**src/rtl/tug_scorer.sv**
```systemverilog
`default_nettype none
// ============================================================================
//  Module   : tug_scorer
//  Purpose  : Round referee and rope-position scorer for tug-of-war; handles
//             normal rounds, speed rounds and the sticky match-over flag.
//             Optional TUG_SCORER_PENALTY_EN makes DARK/FAKE presses penalise.
//  Revision : 1.0  initial release
// ============================================================================
module tug_scorer #(
    parameter int HALF          = 5,
    parameter int ROUNDS_TO_WIN = 3,
    parameter int SPEED_TICKS   = 4,
    parameter int SHOW_TICKS    = 2
) (
    input  logic       clk,
    input  logic       rst,
    input  logic       pb_l,
    input  logic       pb_r,
    input  logic       slowen,
    input  logic       leds_on,
    input  logic       clear,
    input  logic       fake,
    input  logic       speed_round,
    output logic [3:0] pos,
    output logic [7:0] cnt_l,
    output logic [7:0] cnt_r,
    output logic [1:0] wins_l,
    output logic [1:0] wins_r,
    output logic       winrnd,
    output logic       winspeed,
    output logic       speed_exit,
    output logic       Victory
);

    typedef enum logic [1:0] {
        S_IDLE       = 2'd0,
        S_SPEED_CNT  = 2'd1,
        S_SPEED_SHOW = 2'd2,
        S_DONE       = 2'd3
    } state_t;

    localparam logic [3:0] c_HALF        = 4'(HALF);
    localparam logic [3:0] c_MAX         = 4'(2 * HALF);
    localparam logic [3:0] c_SPEED_TICKS = 4'(SPEED_TICKS);
    localparam logic [3:0] c_SHOW_TICKS  = 4'(SHOW_TICKS);
    localparam logic [1:0] c_ROUNDS      = 2'(ROUNDS_TO_WIN);

    state_t     r_state, w_state_d;
    logic       r_clear_d, r_spd_d, r_locked;
    logic [3:0] r_tick;

    logic       w_play, w_pen, w_recentre, w_at_edge, w_can_move;
    logic       w_step_up, w_step_dn, w_edge_hit;
    logic [7:0] w_cnt_l_nxt, w_cnt_r_nxt;
    logic [3:0] w_tick_inc;
    logic       w_spd_term, w_show_term, w_inc_l, w_inc_r, w_victory_nxt;
    logic [1:0] w_wins_l_nxt, w_wins_r_nxt;

    always_comb begin
        w_play = leds_on & ~clear & ~fake & ~speed_round;
`ifdef TUG_SCORER_PENALTY_EN
        w_pen  = (~leds_on & ~clear) | (fake & ~clear);
`else
        w_pen  = 1'b0;
`endif
        w_recentre = r_clear_d & ~clear;
        w_at_edge  = (pos == 4'd0) || (pos == c_MAX);
        // Moves are frozen once an edge is reached, until the next recentre.
        w_can_move = (r_state == S_IDLE) & ~r_locked & ~w_at_edge & ~w_recentre;
        w_step_up  = w_can_move & ((w_play & pb_r & ~pb_l) | (w_pen & pb_l & ~pb_r));
        w_step_dn  = w_can_move & ((w_play & pb_l & ~pb_r) | (w_pen & pb_r & ~pb_l));
        w_edge_hit = (r_state != S_DONE) & ~r_locked & w_at_edge;

        w_cnt_l_nxt = (pb_l && cnt_l != 8'hFF) ? cnt_l + 8'd1 : cnt_l;
        w_cnt_r_nxt = (pb_r && cnt_r != 8'hFF) ? cnt_r + 8'd1 : cnt_r;
        w_tick_inc  = r_tick + 4'd1;
        w_spd_term  = (r_state == S_SPEED_CNT)  & slowen & (w_tick_inc == c_SPEED_TICKS);
        w_show_term = (r_state == S_SPEED_SHOW) & slowen & (w_tick_inc == c_SHOW_TICKS);

        // Speed-round verdict includes presses landing on the terminal tick.
        w_inc_l = (w_edge_hit & (pos == 4'd0)) | (w_spd_term & (w_cnt_l_nxt > w_cnt_r_nxt));
        w_inc_r = (w_edge_hit & (pos == c_MAX)) | (w_spd_term & (w_cnt_r_nxt > w_cnt_l_nxt));
        w_wins_l_nxt  = wins_l + {1'b0, w_inc_l};
        w_wins_r_nxt  = wins_r + {1'b0, w_inc_r};
        w_victory_nxt = Victory | (w_wins_l_nxt >= c_ROUNDS) | (w_wins_r_nxt >= c_ROUNDS);

        w_state_d = r_state;
        case (r_state)
            S_IDLE: begin
                if (w_victory_nxt)
                    w_state_d = S_DONE;
                else if (speed_round & ~r_spd_d)
                    w_state_d = S_SPEED_CNT;
            end
            S_SPEED_CNT: begin
                if (w_spd_term)
                    w_state_d = S_SPEED_SHOW;
            end
            S_SPEED_SHOW: begin
                if (w_show_term)
                    w_state_d = w_victory_nxt ? S_DONE : S_IDLE;
            end
            S_DONE:  w_state_d = S_DONE;
            default: w_state_d = S_IDLE;
        endcase
    end

    always_ff @(posedge clk) begin
        if (rst)
            r_state <= S_IDLE;
        else
            r_state <= w_state_d;
    end

    always_ff @(posedge clk) begin
        if (rst) begin
            r_clear_d  <= 1'b0;
            r_spd_d    <= 1'b0;
            r_locked   <= 1'b0;
            r_tick     <= 4'd0;
            pos        <= c_HALF;
            cnt_l      <= 8'd0;
            cnt_r      <= 8'd0;
            wins_l     <= 2'd0;
            wins_r     <= 2'd0;
            winrnd     <= 1'b0;
            winspeed   <= 1'b0;
            speed_exit <= 1'b0;
            Victory    <= 1'b0;
        end else begin
            r_clear_d  <= clear;
            r_spd_d    <= speed_round;
            winrnd     <= w_edge_hit;
            winspeed   <= w_spd_term;
            speed_exit <= w_show_term;
            wins_l     <= w_wins_l_nxt;
            wins_r     <= w_wins_r_nxt;
            Victory    <= w_victory_nxt;

            if (w_recentre) begin
                pos      <= c_HALF;
                r_locked <= 1'b0;
            end else begin
                if (w_edge_hit)
                    r_locked <= 1'b1;
                if (w_step_up)
                    pos <= pos + 4'd1;
                else if (w_step_dn)
                    pos <= pos - 4'd1;
            end

            case (r_state)
                S_IDLE: begin
                    if (w_state_d == S_SPEED_CNT) begin
                        cnt_l  <= 8'd0;
                        cnt_r  <= 8'd0;
                        r_tick <= 4'd0;
                    end
                end
                S_SPEED_CNT: begin
                    cnt_l <= w_cnt_l_nxt;
                    cnt_r <= w_cnt_r_nxt;
                    if (w_spd_term)
                        r_tick <= 4'd0;
                    else if (slowen)
                        r_tick <= w_tick_inc;
                end
                S_SPEED_SHOW: begin
                    if (slowen)
                        r_tick <= w_tick_inc;
                end
                default: ;
            endcase
        end
    end

endmodule
`default_nettype wire

```
**config.mk**
```make
export PLATFORM = asap7
export DESIGN_NAME = tug_scorer
export DESIGN_NICKNAME = d
export VERILOG_FILES = /design/src/rtl/tug_scorer.sv
export SDC_FILE = /design/constraint.sdc
export NUM_CORES = 1
export LEC_CHECK = 0
export ABC_CLOCK_PERIOD_IN_PS = 345
export BUFFER_PORTS_ARGS = -buffer_cell BUFx4_ASAP7_75t_R
export CAP_MARGIN = 0
export CORE_ASPECT_RATIO = 0.9
export CORE_UTILIZATION = 53
export CORNER = BC
export CTS_CLUSTER_DIAMETER = 25
export DETAILED_ROUTE_END_ITERATION = 10
export PLACE_DENSITY = 0.75
export SYNTH_ARGS = -nofsm -noshare
export SYNTH_HDL_FRONTEND = slang
export SYNTH_SLANG_ARGS = --single-unit
```
**constraint.sdc**
```tcl
# times in ps, capacitances in fF
create_clock -name clk -period 345 [get_ports clk]
set_input_delay 51.75 -clock clk [delete_from_list [all_inputs] [get_ports clk]]
set_output_delay 51.75 -clock clk [all_outputs]
set_load 10 [all_outputs]
```
==> metrics.txt, run 1 <==
die area=around 110 sq um; Routed Antenna Nets=0; Yosys reg bits=37; HPWL Detailed=640 microns; clock latency on the worst-skew pair=39 ps; Hold Path Class=in2reg; fraction of registers with async set/reset=0%; clock skew=between 3 and 4 ps; Die H=10.2 microns; Peak VDD IR=2410 uV; PortBufs=36; # rows=30; Via density=7.23; crit path DAT=380 ps; number of global-route vias before repair=3089; Top FF cell, synth=DFFHQNx1; M2 WL=a little over 300 microns; Tmin final=340 ps; Starting Density=54.0%; gr ovfl total=0; synthesized area=39.4 sq um; # DRC=0; max_cap viols=0; placed insts=about 450; core area=73.0 sq um; crit-path cells=BUFx6f > OR5x1 > AOI211x1 > XNOR2x2 > OR2x2 > AND5x2 > BUFx3 > NAND3x1 > OA211x2 > OA211x2 > AO211x2 > OA21x2 > OA211x2; worst path bufs/invs=2; First-pass DRT Iterations=4; area share of fa/ha/maj cells after synthesis=1.37%; Mapped Cells=328; Root Driver=BUFx2; syn_nets=339; # fillers=slightly above 400; Worst-Margin Slew=78.1 ps; status=finished, final reports clean; combinational family with the most area after synthesis=simple AND/OR/NAND/NOR gates; Max clock buf depth=2; H-Tree Depth=2; compound-gate portion of the synthesized area=about 28%; pwr dens=7400 nW/um^2; TritonCTS buffer count=5; first-pass GRT wire length=1360 microns; crit end category=register; layout cell share with drive strength beyond 1=43.4%; clk slew on worst S/H paths=26 ps; wire length per cell=1.81 microns; total number of vias=3411; GR Util All Layers=9.37%; max_slew headroom=75.6%; n_diodes=0; WL M4=about 81 microns; Startpoint Class=register; post-synthesis xor/xnor area fraction=5.73%; period utilization=between 90 and 100%; CTS tree=built; final cell count without fillers=472; Area Overhead vs Synth=25.6%; sequential area share after synthesis=between 20% and 30%; NumNets Final=423; Ys Warns=1; placer congestion estimate=0.554; clock sink count=37; pre-CTS WS=-17.5 ps; slowest CP cell=DFFHQNx1; Final Max Slew Viols=0; die width=11.1 microns; Hold Buf Count CTS=0; Setup Total Neg Slack=0 ps; # IOs=37; delay-heaviest family, CP=compound AO/OA/AOI/OAI gates; final hold vios=0; multi-input logic area=25.4 sq um; CP max stage delay=41 ps; sequential cell area=10.8 sq um; CP required=385 ps; pin count of the biggest net entering global routing=20; max frequency=2940 MHz; most frequent CP cell=OA211x2; Netlist cell types=38; critical path type=reg2reg; Avg Inst Size Synth=0.120 sq um; final setup fails=0; simple-gate area share of the yosys netlist=28.3%; setup ws final=around 5.1 ps; final wirelength=around 860 microns; Leakage=37.7 nW; M3 WL post-DR=445 microns; Crit Path Max Fanout=8; DRT iter0 DRCs=~120
==> layer usage <==
layer / track usage (%) / up-vias / part of all wire, %
M7: 0 / - / 0
M6: 0 / 0 / 0
M5: 2.11 / 0 / 2.0
M4: 2.58 / 28 / 9.5
M3: 20.8 / 192 / 52
M2: 19.6 / 1857 / 36
M1: - / 1334 / -
==> per-stage QoR <==
step           instance area (sq um)  total power, mW  hold WS, ps  utilization, %
3_5_place_dp                    47.4            0.269         45.6            64.9
6_report                        49.5            0.367         24.2            67.8
3_3_place_gp                    47.4            0.268         46.3            64.9
5_1_grt                         49.5            0.376         22.0            67.8
2_1_floorplan                   39.6            0.255         42.5               -
4_1_cts                         48.3            0.363         23.7            66.1
==> state kept, by name, indices dropped and copies added (netlist names), 2 cells and up <==
register	cells
wins_r	2
pos	4
r_tick	4
cnt_r	8
cnt_l	8
r_state	2
wins_l	2
==> cell families (layout without fill, tap and decap cells) <==
| kind of cell | count (synthesis) | count (layout) |
|---|---|---|
| and+or+nand+nor | 114 | 114 |
| AOI/OAI and AO/OA | 95 | 96 |
| buffers and inverters | 65 | 148 |
| DFF | 37 | 37 |
| xor gates and xnor gates | 14 | 14 |
| adders and majority gates | 3 | 3 |
==> Yosys cell counts (2+ instances only) <==
| library cell | instances | area (sq um) |
|---|---|---|
| AND2x2 | 13 | 1.14 |
| NAND3x1 | 3 | 0.481 |
| BUFx2 | 12 | 0.875 |
| AO211x2 | 2 | 0.467 |
| AOI22x1 | 2 | 0.292 |
| XOR2x2 | 2 | 0.321 |
| AOI211x1 | 4 | 0.700 |
| BUFx6f | 2 | 0.292 |
| NAND2x1 | 20 | 1.75 |
| AO21x1 | 19 | 1.66 |
| OR4x1 | 7 | 0.714 |
| OA21x2 | 19 | 1.94 |
| OR2x2 | 7 | 0.612 |
| XNOR2x2 | 11 | 1.76 |
| NOR2x1 | 13 | 1.14 |
| FAx1 | 2 | 0.408 |
| INVx1 | 49 | 2.14 |
| AND5x1 | 7 | 0.816 |
| AO221x1 | 2 | 0.292 |
| AOI21x1 | 6 | 0.700 |
| AND3x1 | 20 | 1.75 |
| OA211x2 | 13 | 1.52 |
| OR5x1 | 3 | 0.350 |
| AND4x1 | 10 | 1.02 |
| OA31x2 | 2 | 0.437 |
| OAI21x1 | 10 | 1.17 |
| AO32x1 | 14 | 1.63 |
| NOR3x1 | 3 | 0.481 |
| OR3x1 | 6 | 0.525 |
| DFFHQNx1 | 37 | 10.8 |
==> cells in the final DEF, fill, tap and decap left out, types with 3 or more instances in the layout <==
cell,Yosys,routed
INVx2,0,3
DFFHQNx1,37,37
XNOR2x2,11,11
AND3x1,20,20
BUFx2,12,5
NAND2x1,20,20
NOR2x1,13,12
AO32x1,14,14
OA211x2,13,13
OR3x1,6,6
OAI21x1,10,10
AO21x1,19,19
INVx1,49,46
BUFx4,0,36
OA21x2,19,20
AOI21x1,6,6
AND4x1,10,10
NAND3x1,3,3
AND2x2,13,13
OR2x2,7,7
BUFx3,1,54
OR4x1,7,7
OR5x1,3,3
AOI211x1,4,4
AND5x1,7,7
==> area by class of cell <==
| cell class | count | share of cell area (%) |
|---|---|---|
| multi-input combinational | 227 | 51.4 |
| inverter | 49 | 4.42 |
| timing repair buffer | 92 | 17.5 |
| clock buffer | 6 | 1.21 |
| tap | 60 | 3.53 |
| clock inverter | 1 | 0.147 |
| sequential | 37 | 21.8 |
==> repair_timing <==
item                                    4_1_cts  5_1_grt
gates cloned                                  1        0
endpoints found under the setup margin       16       19
setup buffers                                 1       12
resized for setup                             0        1
pin swaps                                     2       21
==> power by group <==
group          internal, mW  switching (mW)  leakage (nW)
Sequential            0.166         0.00446          6.00
Combinational        0.0448          0.0535          31.2
Clock                0.0409          0.0566         0.495
Total                 0.252           0.115          37.7
==> worst paths after layout <==
path | start | endpoint | slack (ps) | cells past startpoint
hold reg to reg | r_locked | winrnd | 47 | 1
setup reg to reg | cnt_r[4] | cnt_r[0] | 5 | 13
setup / recovery | cnt_r[4] | cnt_r[0] | 5 | 13
hold / removal | rst | wins_r[0] | 24 | 2
(Power assumes the default switching activity.)
==> run 2: changes to the inputs <==
--- a/config.mk
+++ b/config.mk
@@ -14,6 +14,7 @@
 export CTS_CLUSTER_DIAMETER = 25
 export DETAILED_ROUTE_END_ITERATION = 10
 export PLACE_DENSITY = 0.75
+export RECOVER_POWER = 25
 export SYNTH_ARGS = -nofsm -noshare
 export SYNTH_HDL_FRONTEND = slang
 export SYNTH_SLANG_ARGS = --single-unit
==> metrics.txt, run 2 (synthesized netlist as in run 1, its figures left out) <==
H-Tree Depth=2; status=finished, final reports clean; end of the worst hold path=wins_r[0]; final wirelength=856 microns; hold path startpoint=rst; # DRC=0; setup ws final=5.11 ps; sequential cell area=10.8 sq um; n_diodes=0; TritonCTS buffer count=5; Root Driver=BUFx2; # fillers=413; most frequent CP cell=OA211x2; die area=113 sq um; critical path type=reg2reg; Crit Path Max Fanout=8; R2R depth=13; core area=73.0 sq um; first-pass GRT wire length=1360 microns; Leakage=37.5 nW; CTS tree=built; wire length per cell=1.81 microns; pin count of the biggest net entering global routing=20; die width=approximately 11 microns; layout cell share with drive strength beyond 1=43.4%; period utilization=98.5%; total number of vias=around 3400; Starting Density=54.0%; slowest CP cell=DFFHQNx1; pre-CTS WS=-17.5 ps; clock skew=between 3 and 4 ps; worst path bufs/invs=2; commonest cells after routing, fill and taps aside=BUFx3 (54), INVx1 (46), DFFHQNx1 (37); max_slew headroom=75.6%; GR Util All Layers=under 10%; max_cap viols=0; reg-to-reg endpoint=cnt_r[0]; Worst-Margin Slew=78.1 ps; clock sink count=37; multi-input logic area=25.4 sq um; Die H=10.2 microns; PortBufs=36; clk slew on worst S/H paths=roughly 26 ps; clock latency on the worst-skew pair=39 ps; crit path DAT=between 300 and 400 ps; crit-path cells=BUFx6f > OR5x1 > AOI211x1 > XNOR2x2 > OR2x2 > AND5x2 > BUFx3 > NAND3x1 > OA211x2 > OA211x2 > AO211x2 > OA21x2 > OA211x2; Via density=7.22; final hold slack=24.2 ps; Routed Antenna Nets=0; # rows=30; HPWL Detailed=approximately 640 microns; Tmin final=340 ps; DRT iter0 DRCs=122; final hold vios=0; Peak VDD IR=~2400 uV; CP required=385 ps; registers with the most flip-flops=cnt_l (8), cnt_r (8); gr ovfl total=0; r2r setup slk=5 ps; final setup fails=0; Max clock buf depth=2; crit end category=register; pwr dens=7420 nW/um^2; Setup Total Neg Slack=0 ps; First-pass DRT Iterations=4; Hold Path Cell Cnt=2; NumNets Final=423; CP max stage delay=41 ps; number of global-route vias before repair=just over 3000; Hold Path Class=in2reg; # IOs=37; Final Max Slew Viols=0; commonest non-fill, non-tap cell in the layout=BUFx3; delay-heaviest family, CP=compound AO/OA/AOI/OAI gates; Startpoint Class=register; reg2reg start=cnt_r[4]; max frequency=2940 MHz; placer congestion estimate=between 0.5 and 0.6; Area Overhead vs Synth=25.2%
run 2: cell count changes in the layout (fill, tap and decap cells not counted):
cell / delta
BUFx4: -5
BUFx2: +5
run 2: what timing repair did:
| action | 4_1_cts | 5_1_grt |
|---|---|---|
| cloned | 1 | 0 |
| setup endpoints to repair | 16 | 19 |
| resized for setup | 0 | 1 |
| hold buffers | 0 | 0 |
| setup buffers | 1 | 12 |
| pin swaps | 2 | 21 |
| hold endpoints to repair | 0 | 0 |
run 2: where the power goes:
part | internal [mW] | leakage [nW] | switching, mW
registers | 0.166 | 6.00 | 0.00446
clock network | 0.0409 | 0.495 | 0.0567
logic | 0.0448 | 31.0 | 0.0535
total | 0.252 | 37.5 | 0.115
run 2: worst max-delay path by stage:
stage,cells past startpoint,to,start,slack [ps]
final,13,cnt_r[0],cnt_r[4],5
after global routing,14,cnt_r[0],cnt_r[5],-0.8
after CTS,11,cnt_l[4],cnt_l[1],3
after detailed placement,12,cnt_r[0],pb_r,-17
after global placement,12,cnt_l[0],pb_r,-14
after floorplan,13,cnt_l[0],cnt_r[0],-19
run 2: cell type report:
type / instances / share of cell area (%)
repair buffers: 92 / 17.3
multi-input cells: 227 / 51.5
clock inverters: 1 / 0.148
flip-flops and latches: 37 / 21.8
inverters: 49 / 4.43
well taps: 60 / 3.54
clock buffers: 6 / 1.21
run 2: per-stage QoR:
stage          cell area (sq um)  util (%)  instances  total power [mW]
6_report                    49.4      67.6        472             0.367
5_1_grt                     49.4      67.6        472             0.376
4_1_cts                     48.3      66.1        460             0.363
3_5_place_dp                47.4      64.9        451             0.269
3_3_place_gp                47.4      64.9        451             0.268
2_1_floorplan               39.6         -        328             0.255
run 2: layer usage:
metal | GRT usage [%] | routed length [microns] | vias up | share of wire, %
M2 | 19.6 | 310 | 1854 | 36
M1 | - | - | 1334 | -
M6 | 0 | 0 | 0 | 0
M4 | 2.58 | 82 | 28 | 9.6
M7 | 0 | 0 | - | 0
M3 | 20.8 | 445 | 192 | 52
M5 | 2.11 | 17 | 0 | 2.0
run 2: worst reg2reg max path: cells and delay by family, from the launching register on:
| kind | cells | stage delay (ps) |
|---|---|---|
| compound gates | 6 | 151 |
| xor+xnor | 1 | 28 |
| buf+inv | 2 | 32 |
| flops | 1 | 41 |
| simple gates | 4 | 89 |
==> run 3: changes to the inputs <==
--- a/config.mk
+++ b/config.mk
@@ -8,7 +8,7 @@
 export ABC_CLOCK_PERIOD_IN_PS = 345
 export BUFFER_PORTS_ARGS = -buffer_cell BUFx4_ASAP7_75t_R
 export CAP_MARGIN = 0
-export CORE_ASPECT_RATIO = 0.9
+export CORE_ASPECT_RATIO = 0.6
 export CORE_UTILIZATION = 53
 export CORNER = BC
 export CTS_CLUSTER_DIAMETER = 25
==> metrics.txt, run 3 (synthesized netlist as in run 1, its figures left out) <==
core area=between 70 and 80 sq um; Startpoint Class=register; HPWL Detailed=a little under 700 microns; NumNets Final=416; placer congestion estimate=0.606; crit-path cells=OR4x1 > AOI211x1 > BUFx3 > XNOR2x2 > OA211x2 > OR3x1 > AO22x2 > OA211x2 > OA211x2 > AO211x2 > OA21x2 > OA211x2; commonest non-fill, non-tap cell in the layout=BUFx3; Starting Density=between 50 and 60%; Routed Antenna Nets=0; Finished Core Util=67.8%; # DRC=0; CP max stage delay=~43 ps; crit end category=register; Leakage=36.9 nW; die area=114 sq um; delay-heaviest family, CP=compound AO/OA/AOI/OAI gates; final wirelength=901 microns; max frequency=2940 MHz; worst path bufs/invs=1; most frequent CP cell=OA211x2; Worst-Margin Slew=82.2 ps; crit path DAT=around 380 ps; CP required=387 ps; n_diodes=0; number of global-route vias before repair=3021; period utilization=between 90% and 100%; final hold vios=0; registers with the most flip-flops=cnt_l (8), cnt_r (8); pwr dens=8370 nW/um^2; Die H=about 8.7 microns; final setup fails=0; Tmin final=340 ps; Max clock buf depth=2; Root Driver=BUFx4; first-pass GRT wire length=1400 microns; Final Max Slew Viols=0; GR Util All Layers=9.34%; die width=13.1 microns; pin count of the biggest net entering global routing=19; max_cap viols=0; final hold slack=21.4 ps; layout cell share with drive strength beyond 1=42.5%; commonest cells after routing, fill and taps aside=BUFx3 (47), INVx1 (46), DFFHQNx1 (36), BUFx4 (36); PortBufs=36; critical path type=reg2reg; Peak VDD IR=roughly 5700 uV; H-Tree Depth=2; # rows=24; Hold Buf Count CTS=0; Area Overhead vs Synth=23.3%; Crit Path Max Fanout=8; TritonCTS buffer count=5; CTS tree=built; total number of vias=3405; gr ovfl total=0; # IOs=37; clk slew on worst S/H paths=18 ps; First-pass DRT Iterations=4; wire length per cell=1.99 microns; Via density=7.52; status=finished, final reports clean; max_slew headroom=about three quarters; clock sink count=37; DRT iter0 DRCs=108; # fillers=about 390; Hold Path Class=in2reg; clock latency on the worst-skew pair=43 ps; clock skew=2.75 ps; slowest CP cell=DFFHQNx1
## run 3: worst reg2reg max path, stage by stage, from the launching register on
cell      delay, ps
DFFHQNx1         43
OR4x1            32
AOI211x1         16
BUFx3            19
XNOR2x2          30
OA211x2          29
OR3x1            20
AO22x2           23
OA211x2          28
OA211x2          24
AO211x2          22
OA21x2           27
OA211x2          28
## run 3: per-layer routing
layer | global-route usage [%] | vias to the layer above | wire (microns)
M7 | 0 | - | 0
M6 | 0 | 0 | 0
M5 | 2.49 | 0 | 27
M4 | 3.34 | 34 | 132
M3 | 15.9 | 282 | 384
M2 | 23.9 | 1769 | 357
M1 | - | 1320 | -
## run 3: report_power, final
part / switching, mW / internal (mW) / total (mW)
registers: 0.00618 / 0.167 / 0.173
logic: 0.0517 / 0.0426 / 0.0943
clock network: 0.0597 / 0.0803 / 0.140
## run 3: path summary, 6_finish.rpt
path	startpoint	endpoint	slack, ps	cells after the start
worst max-delay path	cnt_r[1]	cnt_r[0]	5	12
worst min-delay path	rst	wins_r[0]	21	2
worst max register to register	cnt_r[1]	cnt_r[0]	5	12
worst min register to register	r_locked	winrnd	46	1
## run 3: area by class of cell
| type | count | area, sq um | area share (%) |
|---|---|---|---|
| Multi-Input combinational cell | 227 | 25.3 | 52.1 |
| Tap cell | 48 | 1.40 | 2.88 |
| Timing Repair Buffer | 85 | 7.86 | 16.2 |
| Sequential cell | 37 | 10.8 | 22.2 |
| Inverter | 49 | 2.19 | 4.50 |
| Clock buffer | 7 | 1.06 | 2.19 |
## run 3: metrics by stage
step / setup slack [ps] / setup TNS, ps / total power, mW / instances / area [sq um]
floorplan: -19.1 / -212 / 0.255 / 328 / 39.6
global placement: -11.6 / -157 / 0.269 / 440 / 47.2
detailed placement: -14.5 / -219 / 0.269 / 440 / 47.2
CTS: 0.0203 / 0 / 0.403 / 449 / 48.4
global route: -0.686 / -0.686 / 0.414 / 453 / 48.6
finish: 5.14 / 0 / 0.407 / 453 / 48.6
## run 3: repair_timing
item                       in CTS  in global routing
setup buffers                   2                  3
setup endpoints to repair      15                 16
pin swaps                       2                 12
gates cloned                    0                  1
gates resized for setup         0                  1
